--- src/rtl/uart_tx_core_if.sv ---
// Transmit request / serial line bundle between a requester and uart_tx_core.
interface uart_tx_core_if #(
  parameter int unsigned DATA_WIDTH = 8
);
  logic [DATA_WIDTH-1:0] p_data;
  logic                  data_valid;
  logic                  par_en;
  logic                  par_typ;
  logic [5:0]            prescale;
  logic                  tx_out;
  logic                  busy;

  modport master (
    output p_data, data_valid, par_en, par_typ, prescale,
    input  tx_out, busy
  );

  modport slave (
    input  p_data, data_valid, par_en, par_typ, prescale,
    output tx_out, busy
  );
endinterface

--- src/rtl/uart_tx_core.sv ---
// UART transmitter: start bit, LSB-first data, optional parity, one stop bit,
// each bit held for a latched number of clk cycles.
module uart_tx_core #(
  parameter int unsigned DATA_WIDTH = 8
) (
  input logic            clk,
  input logic            rst,
  uart_tx_core_if.slave  bus
);

  localparam int unsigned PRE_W = 6;
  localparam int unsigned BIT_W = (DATA_WIDTH > 1) ? $clog2(DATA_WIDTH) : 1;
  localparam logic [BIT_W-1:0] LAST_BIT = BIT_W'(DATA_WIDTH - 1);

  typedef enum logic [2:0] {
    S_IDLE   = 3'd0,
    S_START  = 3'd1,
    S_DATA   = 3'd2,
    S_PARITY = 3'd3,
    S_STOP   = 3'd4
  } state_t;

  state_t                state;
  logic [PRE_W-1:0]      edge_cnt;
  logic [BIT_W-1:0]      bit_cnt;
  logic [DATA_WIDTH-1:0] sh_q;
  logic [PRE_W-1:0]      pre_q;
  logic                  par_en_q;
  logic                  par_bit_q;
  logic                  tx_q;
  logic                  busy_q;
  logic                  bit_done;

  // Last clk cycle of the current bit period.
  assign bit_done = (edge_cnt == (pre_q - PRE_W'(1)));

  assign bus.tx_out = tx_q;
  assign bus.busy   = busy_q;

  // Frame sequencer; tx_out and busy come straight from flops.
  always_ff @(posedge clk) begin
    if (!rst) begin
      state     <= S_IDLE;
      edge_cnt  <= '0;
      bit_cnt   <= '0;
      sh_q      <= '0;
      pre_q     <= '0;
      par_en_q  <= 1'b0;
      par_bit_q <= 1'b0;
      tx_q      <= 1'b1;
      busy_q    <= 1'b0;
    end else begin
      case (state)
        S_IDLE: begin
          tx_q     <= 1'b1;
          busy_q   <= 1'b0;
          edge_cnt <= '0;
          bit_cnt  <= '0;
          if (bus.data_valid && (bus.prescale != PRE_W'(0))) begin
            sh_q      <= bus.p_data;
            pre_q     <= bus.prescale;
            par_en_q  <= bus.par_en;
            par_bit_q <= (^bus.p_data) ^ bus.par_typ;
            tx_q      <= 1'b0;
            busy_q    <= 1'b1;
            state     <= S_START;
          end
        end

        S_START: begin
          if (bit_done) begin
            edge_cnt <= '0;
            bit_cnt  <= '0;
            tx_q     <= sh_q[0];
            sh_q     <= sh_q >> 1;
            state    <= S_DATA;
          end else begin
            edge_cnt <= edge_cnt + PRE_W'(1);
          end
        end

        S_DATA: begin
          if (bit_done) begin
            edge_cnt <= '0;
            if (bit_cnt == LAST_BIT) begin
              if (par_en_q) begin
                tx_q  <= par_bit_q;
                state <= S_PARITY;
              end else begin
                tx_q  <= 1'b1;
                state <= S_STOP;
              end
            end else begin
              bit_cnt <= bit_cnt + BIT_W'(1);
              tx_q    <= sh_q[0];
              sh_q    <= sh_q >> 1;
            end
          end else begin
            edge_cnt <= edge_cnt + PRE_W'(1);
          end
        end

        S_PARITY: begin
          if (bit_done) begin
            edge_cnt <= '0;
            tx_q     <= 1'b1;
            state    <= S_STOP;
          end else begin
            edge_cnt <= edge_cnt + PRE_W'(1);
          end
        end

        S_STOP: begin
          if (bit_done) begin
            edge_cnt <= '0;
            tx_q     <= 1'b1;
            busy_q   <= 1'b0;
            state    <= S_IDLE;
          end else begin
            edge_cnt <= edge_cnt + PRE_W'(1);
          end
        end

        default: begin
          state    <= S_IDLE;
          edge_cnt <= '0;
          bit_cnt  <= '0;
          tx_q     <= 1'b1;
          busy_q   <= 1'b0;
        end
      endcase
    end
  end

endmodule

--- src/flat_wrapper.sv ---
// flat-port wrapper written by rule: the top's interface ports become plain ports
module uart_tx_core_flat 
#(
  parameter int unsigned DATA_WIDTH = 8
)
  (clk, rst, bus_p_data, bus_data_valid, bus_par_en, bus_par_typ, bus_prescale, bus_tx_out, bus_busy);
  uart_tx_core_if #(.DATA_WIDTH(DATA_WIDTH)) bus_i ();
  input logic clk;
  input logic rst;
  input wire logic [$bits(bus_i.p_data)-1:0] bus_p_data;
  input wire logic [$bits(bus_i.data_valid)-1:0] bus_data_valid;
  input wire logic [$bits(bus_i.par_en)-1:0] bus_par_en;
  input wire logic [$bits(bus_i.par_typ)-1:0] bus_par_typ;
  input wire logic [$bits(bus_i.prescale)-1:0] bus_prescale;
  output wire logic [$bits(bus_i.tx_out)-1:0] bus_tx_out;
  output wire logic [$bits(bus_i.busy)-1:0] bus_busy;
  assign bus_i.p_data = bus_p_data;
  assign bus_i.data_valid = bus_data_valid;
  assign bus_i.par_en = bus_par_en;
  assign bus_i.par_typ = bus_par_typ;
  assign bus_i.prescale = bus_prescale;
  assign bus_tx_out = bus_i.tx_out;
  assign bus_busy = bus_i.busy;
  uart_tx_core #(.DATA_WIDTH(DATA_WIDTH)) u_core (.clk(clk), .rst(rst), .bus(bus_i));
endmodule
--- config.mk ---
export PLATFORM = ihp-sg13g2
export DESIGN_NAME = uart_tx_core_flat
export DESIGN_NICKNAME = d
export VERILOG_FILES = /design/src/rtl/uart_tx_core_if.sv /design/src/rtl/uart_tx_core.sv /design/src/flat_wrapper.sv
export SDC_FILE = /design/constraint.sdc
export NUM_CORES = 1
export LEC_CHECK = 0
export BUFFER_PORTS_ARGS = -buffer_cell sg13g2_buf_2
export CORE_MARGIN = 20
export CORE_UTILIZATION = 32
export CTS_BUF_LIST = sg13g2_buf_8
export DETAILED_ROUTE_END_ITERATION = 10
export HOLD_SLACK_MARGIN = 0.12
export PLACE_DENSITY = 0.49
export SLEW_MARGIN = 0
export SYNTH_ARGS = -nofsm -noshare
export SYNTH_HDL_FRONTEND = slang
export SYNTH_SLANG_ARGS = --single-unit
--- constraint.sdc ---
create_clock -name clk -period 1.34 [get_ports clk]
set_input_delay 0.134 -clock clk [delete_from_list [all_inputs] [get_ports clk]]
set_output_delay 0.134 -clock clk [all_outputs]
set_load 0.005 [all_outputs]
==> flow_metrics.env, run 1 <==
export IMPL_clock_fmax_mhz=722.2
export IMPL_ys_warn_count=1
export IMPL_synth_ff_type="dfrbpq_1"
export IMPL_grt_pass1_wl_um=10520
export IMPL_rrSetupSlack_ns=-0.04
export IMPL_nWellTaps=0
export IMPL_cts_buffer_depth=2
export IMPL_ys_ff_latch=30
export IMPL_clkTransAtPathRegs_ns=0.03
export IMPL_grt_max_degree=9
export IMPL_routabilityCongestion=0.5001
export IMPL_antenna_found_initial=0
export IMPL_grt_overflow_total=0
export IMPL_worstRegToRegCells=10
export IMPL_violations="setup timing"
export IMPL_synth_area_per_cell_um2=15.98
export IMPL_area_growth_pct=28.90
export IMPL_die_w_um=143.6
export IMPL_path_class="reg -> reg"
export IMPL_die_y_um=143.6
export IMPL_cp_arrival_ns=1.43
export IMPL_drc_errors=0
export IMPL_rsz0062_at_grt="true"
export IMPL_min_from="bus_prescale[3]"
export IMPL_end_kind="flop"
export IMPL_outcome="complete, but fails checks"
export IMPL_period_needed_ns=1.385
export IMPL_numClockSinks=30
export IMPL_num_antenna_cells=0
export IMPL_finalCritPeriodShare=1.033
export IMPL_relSlewSlack=0.9230
export IMPL_finClkSkew_ns=0.003634
export IMPL_cap_violations=0
export IMPL_dp_hpwl_um=4900
export IMPL_syn_inst=215
export IMPL_top_level_ports=21
export IMPL_cts_tree="built"
export IMPL_powerDensity_nw_per_um2=568.5
export IMPL_hold_path_class="in -> reg"
export IMPL_wl_per_cell_um=19.75
export IMPL_h_tree_depth=3
export IMPL_core_area_um2=10140
export IMPL_drive_above_1_share=0.1801
export IMPL_finalNetCount=337
export IMPL_ys_seq_area_frac=0.4279
export IMPL_setup_ws_ns=-0.04475
export IMPL_multi_input_area_um2=1813
export IMPL_timing_rr_end="u_core.sh_q[3]"
export IMPL_start_util=0.3386
export IMPL_worst_hold_path_endpoint="u_core.pre_q[3]"
export IMPL_cts_root_buffer="buf_8"
export IMPL_slew_violations=0
export IMPL_drt_pre_antenna_iters=4
export IMPL_placed_cells=302
export IMPL_nFillCells=652
export IMPL_critPathMaxFanout=4
export IMPL_drv_fanout=0
export IMPL_finalPower_mw=2.517
export IMPL_dieArea_um2=20620
export IMPL_crit_start="u_core.pre_q[2]"
export IMPL_io_buffers=20
export IMPL_crit_path_start_kind="flop"
export IMPL_place_ws_ns=-0.09446
export IMPL_drt_iter0_drc=101
export IMPL_yosysTopAreaCellShare=0.4279
export IMPL_postRouteAntennaNets=0
export IMPL_r2r_start="u_core.pre_q[2]"
export IMPL_rows=26
export IMPL_hold_viol=0
export IMPL_synthTopCellsByArea="dfrbpq_1 (43%), xnor2_1 (6.3%), mux2_1 (5.8%), a21oi_1 (5.3%), nor2_1 (4.2%)"
export IMPL_hold_depth=3
export IMPL_finalSetupViolCount=12
export IMPL_cts_buffers=9
export IMPL_syn_cell_area_um2=3435
export IMPL_routed_wl_um=6360
export IMPL_synth_area_leader_cell="dfrbpq_1"
export IMPL_seqCellArea_um2=1477
export IMPL_avgViaCountPerCell=5.276
export IMPL_yosys_top_cells_count="dfrbpq_1 (30), a21oi_1 (20), nor2_1 (20)"
export IMPL_final_cell_count_no_fill=322
export IMPL_critPathRequiredTime_ns=1.38
export IMPL_synth_distinct_cells=33
export IMPL_clock_latency_ns=0.17
export IMPL_peakVddDrop_uv=5702
export IMPL_synth_most_common_cell="dfrbpq_1"
export IMPL_grt_pass1_vias=1769
export IMPL_track_usage=0.04703
export IMPL_vias=1699
export IMPL_p_leak_nw=373.2
export IMPL_worstMarginPinSlew_ns=0.1932
-- layout by cell type, fill, tap and decap left out, types with 5 or more instances in the layout --
cell / netlist / layout
buf_1: 5 / 41
tiehi: 1 / 30
buf_2: 2 / 29
dfrbpq_1: 30 / 26
nor2_1: 20 / 19
a21oi_1: 20 / 17
nand2_1: 17 / 16
xnor2_1: 15 / 15
inv_1: 8 / 14
o21ai_1: 14 / 14
nand2b_1: 12 / 12
buf_8: 2 / 12
mux2_1: 11 / 11
nand3_1: 11 / 11
and2_1: 7 / 7
nand4_1: 5 / 5
-- power breakdown --
group	internal [mW]	total [mW]	switching (mW)
logic	0.209	0.410	0.201
clock network	0.505	0.785	0.280
registers	1.29	1.32	0.0283
total	2.01	2.52	0.509
-- logic make-up after synthesis --
group                     count (synthesis)  share of synthesized area
xor gates and xnor gates                 19                    0.08030
other                                     1                   0.002113
DFF                                      30                     0.4279
muxes                                    12                    0.06392
AOI/OAI and AO/OA                        40                     0.1136
buffers and inverters                    18                    0.05547
and+or+nand+nor                          95                     0.2567
-- final cells by class --
cell class | instances | share of cell area
multi-input cells | 166 | 0.4094
clock inverters | 6 | 0.007377
flip-flops and latches | 30 | 0.3336
repair buffers | 73 | 0.1426
inverters | 8 | 0.009836
tie cells | 30 | 0.04918
clock buffers | 9 | 0.04795
-- routing by layer --
metal / wire (um) / track usage / vias to the layer above
Metal2: 3557 / 0.1186 / 726
Metal4: 67 / 0 / 2
Metal1: - / - / 953
Metal5: 0 / 0 / -
Metal3: 2734 / 0.07461 / 18
-- metrics by stage --
step	cell area, um^2	setup TNS (ns)	hold slack, ns	util
floorplan	3649	0	0.2433	-
detailed placement	4093	-0.8656	0.2834	0.4036
finish	4427	-0.3872	0.1490	0.4365
global placement	4093	-0.7421	0.2817	0.4036
CTS	4382	-0.3210	0.1398	0.4320
global route	4427	-1.513	0.1504	0.4365
-- worst max-delay path by stage --
stage	end	slack (ns)
floorplan	u_core.sh_q[1]	0.04
global placement	u_core.state[2]	-0.08
detailed placement	u_core.sh_q[3]	-0.09
CTS	u_core.sh_q[3]	-0.05
global route	u_core.sh_q[3]	-0.13
finish	u_core.sh_q[3]	-0.04
-- flip-flops by register name, indices dropped and copies added, names as in the netlist --
name               flops
u_core.sh_q            8
u_core.edge_cnt        6
u_core.pre_q           6
u_core.bit_cnt         3
u_core.state           3
u_core.bus.busy        1
u_core.bus.tx_out      1
u_core.par_bit_q       1
u_core.par_en_q        1
-- critical path: stages, from the launching register on --
cell and delay (ns):
dfrbpq_2 0.20, buf_1 0.08, or4_1 0.16, nor4_2 0.12, a221oi_1 0.06, buf_2 0.10, or4_1 0.16, and3_2 0.13
buf_2 0.09, nand2b_1 0.08, a21oi_1 0.07
-- timing repair --
item,in CTS,in global routing
endpoints found under the setup margin,16,22
hold buffers,0,0
cloned,0,0
pin swaps,8,9
setup buffers,3,2
resized for setup,5,6
No activity file was read; power rests on OpenSTA's default activity.
==> inputs of run 2 (changes only) <==
--- a/config.mk
+++ b/config.mk
@@ -6,6 +6,7 @@
 export NUM_CORES = 1
 export LEC_CHECK = 0
 export BUFFER_PORTS_ARGS = -buffer_cell sg13g2_buf_2
+export CORE_ASPECT_RATIO = 0.8
 export CORE_MARGIN = 20
 export CORE_UTILIZATION = 32
 export CTS_BUF_LIST = sg13g2_buf_8
==> run 2 against run 1 <==
Effect of this change:
- the run still ends with setup timing unresolved
- worst setup slack got worse by 0.038 ns
- count of clock-buffer cells in the layout unchanged
- via count is 2.6% lower
- critical path type unchanged
==> flow_metrics.env, run 2 (synthesis results as in run 1) <==
export IMPL_slew_violations=0
export IMPL_num_antenna_cells=0
export IMPL_grt_pass1_vias=1758
export IMPL_grt_pass1_wl_um=10510
export IMPL_swShare=0.2064
export IMPL_finalNetCount=327
export IMPL_die_w_um=155.8
export IMPL_nWellTaps=0
export IMPL_largest_register_ffs=8
export IMPL_path_class="reg -> reg"
export IMPL_postCtsHoldBufs=0
export IMPL_seq_power_share=0.528
export IMPL_hold_depth=2
export IMPL_top_level_ports=21
export IMPL_p_leak_nw=372.2
export IMPL_clock_latency_ns=0.17
export IMPL_grt_max_degree=9
export IMPL_violations="setup timing"
export IMPL_finalCritPeriodShare=1.062
export IMPL_period_needed_ns=1.423
export IMPL_nFillCells=626
export IMPL_core_area_um2=10020
export IMPL_rsz0062_at_grt="true"
export IMPL_dp_hpwl_um=5148
export IMPL_start_util=0.3429
export IMPL_cts_buffer_depth=2
export IMPL_worstMarginPinSlew_ns=0.2356
export IMPL_drive_above_1_share=0.1917
export IMPL_io_buffers=20
export IMPL_finalPower_mw=2.515
export IMPL_dr_wl_metal3_um=3297
export IMPL_track_usage=0.04690
export IMPL_wl_metal2_um=3303
export IMPL_h_tree_depth=3
export IMPL_hold_ws_ns=0.1475
export IMPL_drv_fanout=0
export IMPL_cts_buffers=9
export IMPL_outcome="complete, but fails checks"
export IMPL_hold_path_class="in -> reg"
export IMPL_wl_metal4_um=61
export IMPL_area_growth_pct=26.84
export IMPL_layout_cells_most_common="buf_1"
export IMPL_routed_wl_um=6688
export IMPL_cap_violations=0
export IMPL_antenna_found_initial=0
export IMPL_drc_errors=0
export IMPL_place_ws_ns=-0.07336
export IMPL_placed_cells=293
export IMPL_relSlewSlack=0.9061
export IMPL_wl_per_cell_um=21.37
export IMPL_rows=23
export IMPL_switchingPower_mw=0.5192
export IMPL_drt_iter0_drc=44
export IMPL_clock_fmax_mhz=702.7
export IMPL_cts_tree="built"
export IMPL_dieArea_um2=20670
export IMPL_critPathMaxFanout=6
export IMPL_die_y_um=132.7
export IMPL_avgViaCountPerCell=5.288
export IMPL_setup_tns_ns=-0.7715
export IMPL_vias=1655
export IMPL_critPathRequiredTime_ns=1.39
export IMPL_grt_overflow_total=0
export IMPL_top_regs="u_core.sh_q: 8 flops, u_core.edge_cnt: 6 flops, u_core.pre_q: 6 flops"
export IMPL_pwr_share_clk=0.317
export IMPL_postRouteAntennaNets=0
export IMPL_combPwrFrac=0.156
export IMPL_layout_common_cells="buf_1 (31), tiehi (30), buf_2 (28)"
export IMPL_routabilityCongestion=0.4580
export IMPL_numClockSinks=30
export IMPL_finClkSkew_ns=0.003902
export IMPL_worstRegToRegCells=9
export IMPL_finalSetupViolCount=15
export IMPL_crit_path_start_kind="flop"
export IMPL_drt_pre_antenna_iters=4
export IMPL_cts_root_buffer="buf_8"
export IMPL_hold_viol=0
export IMPL_top_register="u_core.sh_q"
export IMPL_powerDensity_nw_per_um2=577.4
export IMPL_cp_arrival_ns=1.47
export IMPL_internal_power_mw=1.996
export IMPL_setup_ws_ns=-0.08310
export IMPL_peakVddDrop_uv=5064
export IMPL_final_cell_count_no_fill=313
export IMPL_clkTransAtPathRegs_ns=0.03
export IMPL_end_kind="flop"
==> run 2: final timing paths <==
kind / from / end / slack, ns
hold / removal: rst / u_core.par_en_q / 0.15
hold reg to reg: u_core.sh_q[7] / u_core.sh_q[7] / 0.29
setup reg to reg: u_core.pre_q[2] / u_core.state[2] / -0.08
setup / recovery: u_core.pre_q[2] / u_core.state[2] / -0.08
==> run 2: final cells by class <==
type | instances | area (um^2) | share of cell area
Multi-Input combinational cell | 166 | 1820 | 0.4177
Sequential cell | 30 | 1479 | 0.3394
Timing Repair Buffer | 63 | 546.1 | 0.1254
Tie cell | 30 | 217.7 | 0.04998
Clock buffer | 9 | 212.3 | 0.04873
Inverter | 8 | 43.55 | 0.009996
Clock inverter | 7 | 38.10 | 0.008746
==> run 2: power by group through the flow <==
| stage | clock (mW) | sequential, mW | combinational (mW) |
|---|---|---|---|
| after floorplan | 0 | 1.33 | 0.277 |
| after global placement | 0 | 1.34 | 0.372 |
| after detailed placement | 0 | 1.33 | 0.373 |
| after CTS | 0.814 | 1.33 | 0.383 |
| after global routing | 0.851 | 1.33 | 0.435 |
| final | 0.796 | 1.33 | 0.392 |
==> run 2: critical path, stage by stage (launching register included) <==
cell,delay (ns)
dfrbpq_2,0.19
buf_4,0.08
nor4_2,0.12
xnor2_1,0.10
a221oi_1,0.24
nor3_2,0.14
buf_1,0.10
nor4_2,0.13
nand2b_1,0.11
and2_1,0.10
==> run 2: layer usage <==
layer,track usage,vias to the layer above,part of all wire
Metal1,-,930,-
Metal4,0,2,0.0091
Metal5,0,-,0.0037
Metal2,0.1012,708,0.49
Metal3,0.08755,15,0.49
==> run 2: repair_timing <==
action	CTS	global route
hold endpoints to repair	0	0
setup endpoints to repair	15	22
setup buffers	2	2
pin swaps	9	9
resized for setup	8	9
==> run 2: metrics by stage <==
stage,cell area [um^2],util
floorplan,3649,-
global placement,3999,0.3993
detailed placement,3999,0.3993
CTS,4295,0.4288
global route,4356,0.4350
finish,4356,0.4350
